The PDK used here is ASAP7 with modified .lib files: the timing, capacitance and power values were changed, while the .lef, .gds and wire RC files are unchanged. All results below are for the modified .lib, and differ from what the original PDK gives.

[src/rtl/gray_pkg.sv]
// gray_pkg
// Shared definitions for the parametrised Gray-code counter family.
//   GRAY_MAX_W : widest counter the helper functions support
//   dir_e      : counting direction encoding (DIR_DOWN=0, DIR_UP=1)
//   bin2gray   : binary to reflected Gray code
//   gray2bin   : reflected Gray code back to binary (prefix XOR)
package gray_pkg;

    localparam int GRAY_MAX_W = 64;

    typedef enum logic {
        DIR_DOWN = 1'b0,
        DIR_UP   = 1'b1
    } dir_e;

    function automatic logic [GRAY_MAX_W-1:0] bin2gray(input logic [GRAY_MAX_W-1:0] x);
        return x ^ (x >> 1);
    endfunction

    // Each binary bit is the XOR of all Gray bits at or above it.
    function automatic logic [GRAY_MAX_W-1:0] gray2bin(input logic [GRAY_MAX_W-1:0] g);
        logic [GRAY_MAX_W-1:0] b;
        b[GRAY_MAX_W-1] = g[GRAY_MAX_W-1];
        for (int i = GRAY_MAX_W - 2; i >= 0; i--) begin
            b[i] = b[i+1] ^ g[i];
        end
        return b;
    endfunction

endpackage

[src/rtl/gray_adj_checker.sv]
// gray_adj_checker
// Watches a registered Gray-code bus and flags any update that flips more
// than one bit, except updates caused by a load.  The flag is sticky until
// reset.  A hold (zero bits changed) is legal.
// Ports:
//   clk    : rising-edge clock
//   reset  : asynchronous active-high reset, clears history and flag
//   out    : Gray-code bus being watched
//   load_d : high when the edge that produced the current out was a load
//   err    : sticky adjacency-violation flag
module gray_adj_checker
    import gray_pkg::*;
#(
    parameter int WIDTH = 8
) (
    input  logic             clk,
    input  logic             reset,
    input  logic [WIDTH-1:0] out,
    input  logic             load_d,
    output logic             err
);

    logic [WIDTH-1:0] prevOut_q;
    logic             err_q;
    logic             tooManyFlips;

    // Compare the current word against the one from the previous cycle.
    always_comb begin
        tooManyFlips = ($countones(out ^ prevOut_q) > 1);
    end

    // History register plus the sticky flag; a load legitimately jumps.
    always_ff @(posedge clk or posedge reset) begin
        if (reset) begin
            prevOut_q <= '0;
            err_q     <= 1'b0;
        end else begin
            prevOut_q <= out;
            if (!load_d && tooManyFlips) begin
                err_q <= 1'b1;
            end
        end
    end

    assign err = err_q;

endmodule

[src/rtl/gray_counter_param.sv]
// gray_counter_param
// Parametrised up/down Gray-code counter with synchronous binary load,
// wrap or saturate at the terminal value, a combinational terminal-count
// flag and an optional single-bit-change checker.
// Parameters:
//   WIDTH    : counter width (>= 2, <= 64)
//   SATURATE : 0 = wrap at terminal value, 1 = hold at terminal value
// Ports:
//   clk      : rising-edge clock
//   reset    : asynchronous active-high reset
//   enable   : count one step per clock while high
//   up_down  : 1 = up, 0 = down
//   load     : synchronous load strobe, overrides enable
//   load_val : binary value to load
//   out      : registered Gray code of the count
//   bin_out  : registered binary count
//   tc       : terminal-count flag (combinational)
//   err      : sticky adjacency violation flag
// Optional feature: define GRAY_CNT_ADJ_CHECK_EN to build the adjacency
// checker; otherwise err is tied low.
module gray_counter_param
    import gray_pkg::*;
#(
    parameter int WIDTH    = 8,
    parameter int SATURATE = 0
) (
    input  logic             clk,
    input  logic             reset,
    input  logic             enable,
    input  logic             up_down,
    input  logic             load,
    input  logic [WIDTH-1:0] load_val,
    output logic [WIDTH-1:0] out,
    output logic [WIDTH-1:0] bin_out,
    output logic             tc,
    output logic             err
);

    dir_e             dir;
    logic [WIDTH-1:0] bin_q;
    logic [WIDTH-1:0] bin_d;
    logic [WIDTH-1:0] out_q;
    logic [WIDTH-1:0] out_d;
    logic [WIDTH-1:0] termValue;
    logic             atTerminal;

    assign dir = dir_e'(up_down);

    // Terminal value depends on the direction currently requested.
    always_comb begin
        termValue  = (dir == DIR_UP) ? '1 : '0;
        atTerminal = (bin_q == termValue);
    end

    // Next binary count: load beats enable, enable beats hold.  In saturate
    // mode the terminal value is sticky until the direction reverses.
    always_comb begin
        bin_d = bin_q;
        if (load) begin
            bin_d = load_val;
        end else if (enable) begin
            if ((SATURATE != 0) && atTerminal) begin
                bin_d = bin_q;
            end else if (dir == DIR_UP) begin
                bin_d = bin_q + WIDTH'(1);
            end else begin
                bin_d = bin_q - WIDTH'(1);
            end
        end
        out_d = WIDTH'(bin2gray(GRAY_MAX_W'(bin_d)));
    end

    // The Gray word is computed from the next binary value and registered
    // alongside it, so out never has combinational logic in front of it.
    always_ff @(posedge clk or posedge reset) begin
        if (reset) begin
            bin_q <= '0;
            out_q <= '0;
        end else begin
            bin_q <= bin_d;
            out_q <= out_d;
        end
    end

    assign out     = out_q;
    assign bin_out = bin_q;
    assign tc      = enable & ~load & atTerminal;

`ifdef GRAY_CNT_ADJ_CHECK_EN
    logic loadSeen_q;

    // Remember whether the last edge was a load so its jump is excused.
    always_ff @(posedge clk or posedge reset) begin
        if (reset) begin
            loadSeen_q <= 1'b0;
        end else begin
            loadSeen_q <= load;
        end
    end

    gray_adj_checker #(
        .WIDTH (WIDTH)
    ) u_adj_checker (
        .clk    (clk),
        .reset  (reset),
        .out    (out_q),
        .load_d (loadSeen_q),
        .err    (err)
    );
`else
    assign err = 1'b0;
`endif

endmodule

[config.mk]
export PLATFORM = asap7
export DESIGN_NAME = gray_counter_param
export DESIGN_NICKNAME = d
export VERILOG_FILES = /design/src/rtl/gray_pkg.sv /design/src/rtl/gray_adj_checker.sv /design/src/rtl/gray_counter_param.sv
export SDC_FILE = /design/constraint.sdc
export NUM_CORES = 1
export LEC_CHECK = 0
export BUFFER_PORTS_ARGS = -buffer_cell BUFx4_ASAP7_75t_R
export CAP_MARGIN = 5
export CORE_ASPECT_RATIO = 0.8
export CORE_UTILIZATION = 30
export CORNER = TC
export DETAILED_ROUTE_END_ITERATION = 10
export PLACE_DENSITY = 0.56
export SETUP_SLACK_MARGIN = 20.0
export SLEW_MARGIN = 40
export SYNTH_ARGS = -nofsm -noshare
export SYNTH_HDL_FRONTEND = slang
export SYNTH_SLANG_ARGS = --single-unit
export TC_NLDM_LIB_FILES = /design/modified/asap7sc7p5t_AO_RVT_TT_nldm_211120.lib /design/modified/asap7sc7p5t_INVBUF_RVT_TT_nldm_220122.lib /design/modified/asap7sc7p5t_OA_RVT_TT_nldm_211120.lib /design/modified/asap7sc7p5t_SIMPLE_RVT_TT_nldm_211120.lib /design/modified/asap7sc7p5t_SEQ_RVT_TT_nldm_220123.lib
[constraint.sdc]
# times in ps, capacitances in fF
create_clock -name clk -period 818 [get_ports clk]
set_input_delay 122.7 -clock clk [delete_from_list [all_inputs] [get_ports clk]]
set_output_delay 122.7 -clock clk [all_outputs]
set_load 3 [all_outputs]
[asap7_excerpts/config.mk]
# From asap7/config.mk (excerpt)
# The design's config.mk overrides what is set with ?=.
export DONT_USE_CELLS          = *x1p*_ASAP7* *xp*_ASAP7*
export DONT_USE_CELLS          += SDF* ICG*
export IO_PLACER_H             ?= M4
export IO_PLACER_V             ?= M5
export PLACE_DENSITY ?= 0.60
export MIN_ROUTING_LAYER       ?= M2
export MIN_CLK_ROUTING_LAYER   ?= M4
export MAX_ROUTING_LAYER       ?= M7
[asap7_excerpts/tech.lef]
# From asap7/lef/asap7_tech_1x_201209.lef (excerpt)
LAYER M2
  TYPE ROUTING ;
  DIRECTION HORIZONTAL ;
  WIDTH 0.018 ;
  PITCH 0.045 0.036 ;
END M2
LAYER M3
  TYPE ROUTING ;
  DIRECTION VERTICAL ;
  PITCH 0.036 ;
  WIDTH 0.018 ;
END M3
LAYER M4
  TYPE ROUTING ;
  DIRECTION HORIZONTAL ;
  PITCH 0.048 ;
  WIDTH 0.024 ;
END M4
LAYER M5
  TYPE ROUTING ;
  DIRECTION VERTICAL ;
  PITCH 0.048 ;
  WIDTH 0.024 ;
END M5
LAYER M6
  TYPE ROUTING ;
  DIRECTION HORIZONTAL ;
  PITCH 0.064 ;
  WIDTH 0.032 ;
END M6
LAYER M7
  TYPE ROUTING ;
  DIRECTION VERTICAL ;
  PITCH 0.064 ;
  WIDTH 0.032 ;
  TYPE ROUTING ;
  DIRECTION VERTICAL ;
END M7
# From asap7/lef/asap7sc7p5t_28_R_1x_220121a.lef (excerpt)
SITE asap7sc7p5t
  CLASS CORE ;
  SIZE 0.054 BY 0.270 ;
END asap7sc7p5t
[asap7_excerpts/setRC.tcl]
# From asap7/setRC.tcl (excerpt)
# kohm/um and fF/um, for estimates until the routed wires are extracted.
set_layer_rc -layer M2 -resistance 4.62311E-02 -capacitance 1.84542E-01
set_layer_rc -layer M3 -resistance 3.63251E-02 -capacitance 1.53955E-01
set_layer_rc -layer M4 -resistance 2.03083E-02 -capacitance 1.89434E-01
set_layer_rc -layer M5 -resistance 1.93005E-02 -capacitance 1.71593E-01
set_layer_rc -layer M6 -resistance 1.18619E-02 -capacitance 1.76146E-01
set_layer_rc -layer M7 -resistance 1.25311E-02 -capacitance 1.47030E-01
set_wire_rc -signal -resistance 3.23151E-02 -capacitance 1.73323E-01
set_wire_rc -clock -resistance 5.13971E-02 -capacitance 1.44549E-01
[asap7_excerpts/modified/cells.lib]
/* modified .lib: these are not the original PDK's values */
/* Excerpt of the modified library that the flow read. It holds, for a selection of cell families,
   the type with the most total area after synthesis. It also covers part of the worst setup path
   after synthesis. Delay tables are given for some arcs of that path, cut to the rows and columns
   near its slews and loads. Where several tables fit an arc's edges, the slowest sets its delay;
   tables that set no delay on this path are left out. Further tables are examples, with their first
   few index points only. All files have the units and conditions of the first. Everything else is
   left out. */
/* /design/modified/asap7sc7p5t_AO_RVT_TT_nldm_211120.lib (modified) */
library (asap7sc7p5t_AO_RVT_TT_nldm_211120) {
  delay_model : table_lookup;
  capacitive_load_unit (1,ff);
  leakage_power_unit : "1pW";
  time_unit : "1ps";
  voltage_unit : "1V";
  input_threshold_pct_fall : 50;
  input_threshold_pct_rise : 50;
  nom_voltage : 0.7;
  output_threshold_pct_fall : 50;
  output_threshold_pct_rise : 50;
  slew_lower_threshold_pct_fall : 10;
  slew_lower_threshold_pct_rise : 10;
  slew_upper_threshold_pct_fall : 90;
  slew_upper_threshold_pct_rise : 90;
  lu_table_template (delay_template_7x7_x1) {
    variable_1 : input_net_transition;
    variable_2 : total_output_net_capacitance;
  }
  cell (AO21x1_ASAP7_75t_R) {
    area : 0.08748;
    leakage_power () {
      value : 81.2931;
    }
    pin (Y) {
      direction : output;
      function : "(A1 * A2) + (B)";
      max_capacitance : 46.08;
      timing () {
        related_pin : "B";
        timing_sense : positive_unate;
        timing_type : combinational;
        when : "(!A1 * A2)";
        cell_rise (delay_template_7x7_x1) {
          index_1 ("10, 20, 40");
          index_2 ("0.72, 1.44");
          values ( \
            "18.3072, 21.9543", \
            "21.8099, 25.4681", \
            "26.7029, 30.4191" \
          );
        }
      }
    }
    pin (A1) {
      direction : input;
      capacitance : 0.517103;
    }
    pin (A2) {
      direction : input;
      capacitance : 0.530119;
    }
    pin (B) {
      direction : input;
      capacitance : 0.530785;
    }
  }
}
/* /design/modified/asap7sc7p5t_INVBUF_RVT_TT_nldm_220122.lib (modified) */
library (asap7sc7p5t_INVBUF_RVT_TT_nldm_211120) {
  lu_table_template (delay_template_7x7_x1) {
    variable_1 : input_net_transition;
    variable_2 : total_output_net_capacitance;
  }
  power_lut_template (power_template_7x7_x1) {
    variable_1 : input_transition_time;
    variable_2 : total_output_net_capacitance;
  }
  cell (BUFx2_ASAP7_75t_R) {
    area : 0.0729;
    leakage_power () {
      value : 136.426;
    }
    pin (Y) {
      direction : output;
      function : "A";
      max_capacitance : 92.16;
      timing () {
        related_pin : "A";
        timing_sense : positive_unate;
        timing_type : combinational;
        cell_rise (delay_template_7x7_x1) {
          index_1 ("5, 10, 20");
          index_2 ("1.44, 2.88, 5.76");
          values ( \
            "12.3402, 14.7562, 19.1099", \
            "13.6355, 16.0008, 20.4342", \
            "15.9895, 18.3708, 22.7053" \
          );
        }
      }
    }
    pin (A) {
      direction : input;
      capacitance : 0.59305;
    }
  }
  cell (INVx1_ASAP7_75t_R) {
    area : 0.04374;
    leakage_power () {
      value : 31.2069;
    }
    pin (Y) {
      direction : output;
      function : "!A";
      max_capacitance : 46.08;
      internal_power () {
        related_pin : "A";
        rise_power (power_template_7x7_x1) {
          index_1 ("5, 10, 20");
          index_2 ("0.72, 1.44, 2.88");
          values ( \
            "0.181148, 0.185888, 0.18909", \
            "0.173193, 0.177665, 0.179034", \
            "0.170404, 0.17323, 0.178849" \
          );
        }
      }
    }
    pin (A) {
      direction : input;
      capacitance : 0.880298;
    }
  }
  cell (INVx2_ASAP7_75t_R) {
    area : 0.05832;
    pin (Y) {
      direction : output;
      function : "!A";
      max_capacitance : 92.16;
      timing () {
        related_pin : "A";
        timing_sense : negative_unate;
        timing_type : combinational;
        cell_rise (delay_template_7x7_x1) {
          index_1 ("5, 10");
          index_2 ("2.88, 5.76, 11.52");
          values ( \
            "10.0738, 16.269, 28.4175", \
            "11.9705, 18.1267, 30.3578" \
          );
        }
      }
    }
    pin (A) {
      direction : input;
      capacitance : 1.69379;
    }
  }
}
/* /design/modified/asap7sc7p5t_OA_RVT_TT_nldm_211120.lib (modified) */
library (asap7sc7p5t_OA_RVT_TT_nldm_211120) {
  lu_table_template (delay_template_7x7_x1) {
    variable_1 : input_net_transition;
    variable_2 : total_output_net_capacitance;
  }
  cell (OA21x2_ASAP7_75t_R) {
    area : 0.10206;
    leakage_power () {
      value : 126.254;
    }
    pin (Y) {
      direction : output;
      function : "(A1 * B) + (A2 * B)";
      max_capacitance : 92.16;
      timing () {
        related_pin : "A1";
        timing_sense : positive_unate;
        timing_type : combinational;
        cell_rise (delay_template_7x7_x1) {
          index_1 ("5, 10, 20");
          index_2 ("1.44, 2.88");
          values ( \
            "17.6693, 20.7587", \
            "18.9433, 22.0306", \
            "21.7164, 24.7567" \
          );
        }
      }
    }
    pin (A1) {
      direction : input;
      capacitance : 0.682261;
    }
    pin (A2) {
      direction : input;
      capacitance : 0.719416;
    }
    pin (B) {
      direction : input;
      capacitance : 0.704364;
    }
  }
}
/* /design/modified/asap7sc7p5t_SIMPLE_RVT_TT_nldm_211120.lib (modified) */
library (asap7sc7p5t_SIMPLE_RVT_TT_nldm_211120) {
  lu_table_template (delay_template_7x7_x1) {
    variable_1 : input_net_transition;
    variable_2 : total_output_net_capacitance;
  }
  power_lut_template (power_template_7x7_x1) {
    variable_1 : input_transition_time;
    variable_2 : total_output_net_capacitance;
  }
  cell (AND2x2_ASAP7_75t_R) {
    area : 0.08748;
    pin (Y) {
      direction : output;
      function : "(A * B)";
      max_capacitance : 92.16;
      timing () {
        related_pin : "B";
        timing_sense : positive_unate;
        timing_type : combinational;
        cell_rise (delay_template_7x7_x1) {
          index_1 ("20, 40");
          index_2 ("1.44, 2.88, 5.76");
          values ( \
            "27.7036, 31.8192, 39.0517", \
            "33.5634, 37.7797, 45.0954" \
          );
        }
      }
    }
    pin (A) {
      direction : input;
      capacitance : 0.536492;
    }
    pin (B) {
      direction : input;
      capacitance : 0.584217;
    }
  }
  cell (AND4x1_ASAP7_75t_R) {
    area : 0.10206;
    leakage_power () {
      value : 65.4107;
    }
    pin (Y) {
      direction : output;
      function : "(A * B * C * D)";
      max_capacitance : 46.08;
      timing () {
        related_pin : "D";
        timing_sense : positive_unate;
        timing_type : combinational;
        cell_rise (delay_template_7x7_x1) {
          index_1 ("10, 20, 40");
          index_2 ("0.72, 1.44, 2.88, 5.76");
          values ( \
            "35.0714, 39.8554, 47.8836, 62.0119", \
            "36.8637, 41.6399, 49.6626, 63.7822", \
            "39.8546, 44.6939, 52.7447, 66.8962" \
          );
        }
      }
    }
    pin (A) {
      direction : input;
      capacitance : 0.660028;
    }
    pin (B) {
      direction : input;
      capacitance : 0.613298;
    }
    pin (C) {
      direction : input;
      capacitance : 0.609727;
    }
    pin (D) {
      direction : input;
      capacitance : 0.630235;
    }
  }
  cell (NAND2x1_ASAP7_75t_R) {
    area : 0.08748;
    leakage_power () {
      value : 61.1278;
    }
    pin (Y) {
      direction : output;
      function : "(!A) + (!B)";
      max_capacitance : 46.08;
      timing () {
        related_pin : "A";
        timing_sense : negative_unate;
        timing_type : combinational;
        cell_rise (delay_template_7x7_x1) {
          index_1 ("5, 10, 20");
          index_2 ("0.72, 1.44, 2.88");
          values ( \
            "9.33939, 12.0072, 17.2105", \
            "10.8833, 13.6386, 18.8246", \
            "14.1756, 16.879, 22.1293" \
          );
        }
      }
    }
    pin (A) {
      direction : input;
      capacitance : 1.0595;
    }
    pin (B) {
      direction : input;
      capacitance : 1.05965;
    }
  }
  cell (NOR2x1_ASAP7_75t_R) {
    area : 0.08748;
    leakage_power () {
      value : 90.2691;
    }
    pin (Y) {
      direction : output;
      function : "(!A * !B)";
      max_capacitance : 46.08;
      timing () {
        related_pin : "A";
        timing_sense : negative_unate;
        timing_type : combinational;
        cell_rise (delay_template_7x7_x1) {
          index_1 ("5, 10, 20");
          index_2 ("0.72, 1.44, 2.88");
          values ( \
            "11.2054, 14.5927, 21.2658", \
            "13.0207, 16.4348, 23.1426", \
            "15.903, 19.702, 26.4458" \
          );
        }
      }
    }
    pin (A) {
      direction : input;
      capacitance : 1.0314;
    }
    pin (B) {
      direction : input;
      capacitance : 1.0477;
    }
  }
  cell (OR3x1_ASAP7_75t_R) {
    area : 0.08748;
    leakage_power () {
      value : 89.8957;
    }
    pin (Y) {
      direction : output;
      function : "(A) + (B) + (C)";
      max_capacitance : 46.08;
      timing () {
        related_pin : "A";
        timing_sense : positive_unate;
        timing_type : combinational;
        cell_rise (delay_template_7x7_x1) {
          index_1 ("5, 10, 20");
          index_2 ("0.72, 1.44");
          values ( \
            "9.31329, 11.4555", \
            "10.4863, 12.6244", \
            "12.4988, 14.6421" \
          );
        }
      }
    }
    pin (A) {
      direction : input;
      capacitance : 0.839943;
    }
    pin (B) {
      direction : input;
      capacitance : 0.785348;
    }
    pin (C) {
      direction : input;
      capacitance : 0.785754;
    }
  }
  cell (TIEHIx1_ASAP7_75t_R) {
    area : 0.04374;
    leakage_power () {
      value : 0.78915;
    }
    pin (H) {
      direction : output;
      function : "1";
    }
  }
  cell (XNOR2x2_ASAP7_75t_R) {
    area : 0.16038;
    leakage_power () {
      value : 139.557;
    }
    pin (Y) {
      direction : output;
      function : "(A * B) + (!A * !B)";
      max_capacitance : 92.16;
      timing () {
        related_pin : "A";
        timing_sense : positive_unate;
        timing_type : combinational;
        when : "B";
        cell_rise (delay_template_7x7_x1) {
          index_1 ("5, 10, 20");
          index_2 ("1.44, 2.88, 5.76");
          values ( \
            "21.8972, 25.5927, 31.939", \
            "23.0518, 26.7467, 33.0943", \
            "25.2998, 28.9825, 35.3065" \
          );
        }
      }
      internal_power () {
        related_pin : "B";
        when : "!A";
        rise_power (power_template_7x7_x1) {
          index_1 ("5, 10, 20");
          index_2 ("1.44, 2.88, 5.76");
          values ( \
            "0.817784, 0.830873, 0.843736", \
            "0.811172, 0.823719, 0.836111", \
            "0.801436, 0.813983, 0.827079" \
          );
        }
      }
    }
    pin (A) {
      direction : input;
      capacitance : 1.30336;
    }
    pin (B) {
      direction : input;
      capacitance : 1.26007;
    }
  }
}
/* /design/modified/asap7sc7p5t_SEQ_RVT_TT_nldm_220123.lib (modified) */
library (asap7sc7p5t_SEQ_RVT_TT_nldm_220123) {
  lu_table_template (delay_template_7x7) {
    variable_1 : input_net_transition;
    variable_2 : total_output_net_capacitance;
  }
  power_lut_template (passive_power_template_7x1) {
    variable_1 : input_transition_time;
  }
  cell (DFFASRHQNx1_ASAP7_75t_R) {
    area : 0.37908;
    leakage_power () {
      value : 176.019;
    }
    pin (QN) {
      direction : output;
      function : "IQN";
      max_capacitance : 46.08;
      timing () {
        related_pin : "CLK";
        timing_sense : non_unate;
        timing_type : rising_edge;
        cell_rise (delay_template_7x7) {
          index_1 ("5, 10");
          index_2 ("0.72, 1.44");
          values ( \
            "61.5432, 67.7671", \
            "63.6128, 69.8347" \
          );
        }
      }
    }
    pin (CLK) {
      direction : input;
      capacitance : 0.449012;
      internal_power () {
        when : "(!D * !RESETN * !SETN * !QN)";
        rise_power (passive_power_template_7x1) {
          index_1 ("5, 10");
          values ( \
            "0.365809, 0.361828" \
          );
        }
      }
    }
    pin (D) {
      direction : input;
      capacitance : 0.544829;
    }
    pin (RESETN) {
      direction : input;
      capacitance : 0.717596;
    }
    pin (SETN) {
      direction : input;
      capacitance : 1.04707;
    }
    ff (IQN,IQNN) {
      clear : "!SETN";
      clocked_on : "CLK";
      next_state : "!D";
      preset : "!RESETN";
    }
  }
}
The following results are with the modified .lib, not the original.
; ---- Use of the excerpt's cells after synthesis
[synth_cell_usage]
columns = lib_cell, n, area_um2
row1 = DFFASRHQNx1, 15, 5.686
row2 = XNOR2x2, 12, 1.925
row3 = INVx1, 21, 0.919
row4 = OA21x2, 7, 0.714
row5 = AO21x1, 8, 0.700
row6 = BUFx2, 9, 0.656
row7 = NAND2x1, 7, 0.612
row8 = AND4x1, 5, 0.510
row9 = AND2x2, 5, 0.437
row10 = OR3x1, 4, 0.350
row11 = NOR2x1, 2, 0.175
row12 = INVx2, 2, 0.117
row13 = TIEHIx1, 1, 0.044
row14 = other types (12), 20, 2.552
row15 = all cells, 118, 15.396

; ---- Slew, load and delay along the worst setup path after synthesis
; OpenSTA, ideal clock, no wires.
[synth_launch]
path_type = input-to-output
port_arrival_ps = 122.7
[synth_arcs]
columns = lib_cell, pins, edges, input_slew_ps, output_load_fF, cell_delay_ps
row1 = INVx2, A -> Y, fall -> rise, 0.0, 5.33, 13.5
row2 = AND4x1, D -> Y, rise -> rise, 26.3, 1.26, 41.4
row3 = AND2x2, B -> Y, rise -> rise, 23.5, 0.52, 26.1
row4 = AO21x1, B -> Y, rise -> rise, 10.4, 0.63, 18.0
row5 = AND4x1, D -> Y, rise -> rise, 13.1, 3.00, 49.0
[synth_path_end]
t_arrival_ps = 270.7
t_required_ps = 695.3
path_slack_ps = 424.6

The following results are with the modified .lib, not the original.
==> metrics.txt <==
M3 wire len 127 um; post-synthesis register bit count 15; ys async rst share 100%; share of cells above drive strength 1 42.6%; Final setup viols 0; core area 49.3 um2; Setup TNS 0 ps; Crit path depth 7; outcome completed; vias in the first global route 1,050; Logic pwr share 44.7%; reg-to-reg endpoint out[5]$_DFF_PP0_; static leakage power 10.5 nW; GR Layer Usage M4 2.38%; CTS Buf Count 3; row cnt 23; number of port buffers 29; switching part of the total power 28.3%; Global Route M3 Usage 8.35%; fill cell count 279; Synth cell types 25; # Post-CTS Setup Buffers 0; clk slew on worst S/H paths 19 ps; initial DRC count 37; WL M2 118 um; worst-path cell chain BUFx4 > INVx2 > AND4x1 > AND2x2 > AO21x1 > AND4x1 > BUFx4; Syn Area/Cell 0.130 um2; CP Capture Type output port; area grow syn2layout 29.8%; Worst Setup Start Kind input port; Syn. warnings 1; final RePlAce weighted congestion 0.480; first-pass GRT wire length 488 um; GR peak layer M2; f_max 2280 MHz; CP Buf/Inv Count 3; register-to-register setup slack 458 ps; Worst Hold Class in -> async; share of power burned in registers 37.7%; part of the cycle the worst path needs 53.5%; register area share after synthesis 36.9%; CTS root buf BUFx2; Worst Tran Pin Value 132 ps; total congestion overflow 0; Crit Path Category in -> out; top_reg_cell synth DFFASRHQNx1; net count reported at finish 169; Avg WL per Cell 1.41 um; Slowest-stage cell, CP AND4x1; top-level I/O count 31; Hold Vio Cnt, Final 0; Int Power 0.0730 mW; Via-to-Cell Ratio 5.36; Max Buffers Root-to-Sink 2; Post-CTS Hold Buffers 0; fin crit period 438 ps; Initial Utilization 31.2%; M4 wire length 26 um; R2R Path Start bin_out[1]$_DFF_PP0_; relative max-transition margin 58.9%; routed wire length 283 um; WP data arrival 315 ps; Post-Syn Area 15.4 um2; Tot GR Track Use 4.57%; die boundary height 8.41 um; die width 10.0 um; commonest cells after routing, fill and taps aside 29 x BUFx4, 21 x INVx1, 15 x DFFASRHQNx1, 15 x TIEHIx1, 12 x XNOR2x2; largest net degree at the start of global routing 16; # resized after CTS 0; ANT cells 0; CP delay by family, top simple AND/OR/NAND/NOR gates; worst hold slack 112 ps; area of the die 84.1 um2; # DRC 0; multi-input logic area 7.84 um2; Global Route M2 Usage 10.5%; CP max stage delay 43 ps; CP max FO 11; H-tree levels 1; Via Count 1,077; Initial DRT Pass Iterations 3; commonest non-fill, non-tap cell in the layout BUFx4; CTS tree done; Psw 0.0288 mW; maximum VDD drop 0.00122 V; dpl hpwl 229 um; CP required 695 ps; max-slew violations 0; Mapped Cells 118; r2r worst-path depth 6; worst skew pair latency 31 ps; ANT nets after route 0; pwr/cell area 5090 nW/um2; clock skew 3.01 ps; Clk pwr share 17.6%; TritonCTS Sinks 15; Max Cap Viol 0; unrepaired setup endpoints after global routing no; sequential cell area 5.69 um2
==> how the worst max path moves through the flow <==
stage | start | endpoint | slack [ps]
2_1_floorplan | up_down | tc | 425
3_3_place_gp | up_down | tc | 383
3_5_place_dp | up_down | tc | 381
4_1_cts | up_down | tc | 381
5_1_grt | bin_out[0]$_DFF_PP0_ | tc | 371
6_report | up_down | tc | 380
==> routing by layer <==
layer | up-vias | part of all wire (%)
M2 | 574 | 42
M4 | 17 | 9.2
M5 | 0 | 3.5
M6 | 0 | 0
M7 | - | 0
M3 | 57 | 45
M1 | 429 | -
==> cells by family after synthesis <==
logic type | Yosys count | share of synthesized area, %
buffers and inverters | 33 | 11.6
and+or+nand+nor | 32 | 19.8
AOI/OAI and AO/OA | 19 | 13.4
xor gates and xnor gates | 17 | 17.8
DFF | 15 | 36.9
other | 2 | 0.568
==> synth_stat cells (3+ instances only) <==
master / instances / area (um2)
AND2x2: 5 / 0.437
AND3x1: 3 / 0.262
AND4x1: 5 / 0.510
AO21x1: 8 / 0.700
BUFx2: 9 / 0.656
DFFASRHQNx1: 15 / 5.69
INVx1: 21 / 0.919
NAND2x1: 7 / 0.612
OA21x2: 7 / 0.714
OR3x1: 4 / 0.350
XNOR2x2: 12 / 1.92
XOR2x2: 4 / 0.642
==> through the flow <==
stage | setup WS, ps | utilization [%] | std cells | instance area [um2] | power (mW)
6_report | 380 | 40.6 | 201 | 20.0 | 0.102
5_1_grt | 371 | 40.6 | 201 | 20.0 | 0.105
4_1_cts | 381 | 40.6 | 201 | 20.0 | 0.103
3_5_place_dp | 381 | 39.7 | 197 | 19.6 | 0.0848
3_3_place_gp | 383 | 39.7 | 197 | 19.6 | 0.0848
2_1_floorplan | 425 | - | 132 | 16.0 | 0.0727
==> layout make-up <==
type                    instances  share of cell area, %
inverters                      23                   5.18
well taps                      46                   6.71
clock buffers                   4                   2.12
repair buffers                 29                   14.8
tie cells                      16                   3.50
multi-input cells              68                   39.2
flip-flops and latches         15                   28.4
==> sequential cells by signal (all words and copies together) (netlist names) <==
register,flops
bin_out,8
out,7
==> power by group through the flow <==
stage	Sequential, mW	Clock, mW	Combinational [mW]
global route	0.0387	0.0189	0.0471
CTS	0.0384	0.0183	0.0459
finish	0.0384	0.0179	0.0455
detailed placement	0.0391	0	0.0457
floorplan	0.0379	0	0.0348
global placement	0.0391	0	0.0457
==> worst register-to-register path: cells and delay by family, from the launching register on <==
kind,cells,stage delay (ps)
xor+xnor,2,71
flops,1,103
compound gates,2,75
simple gates,2,91
(Power assumes the default switching activity.)
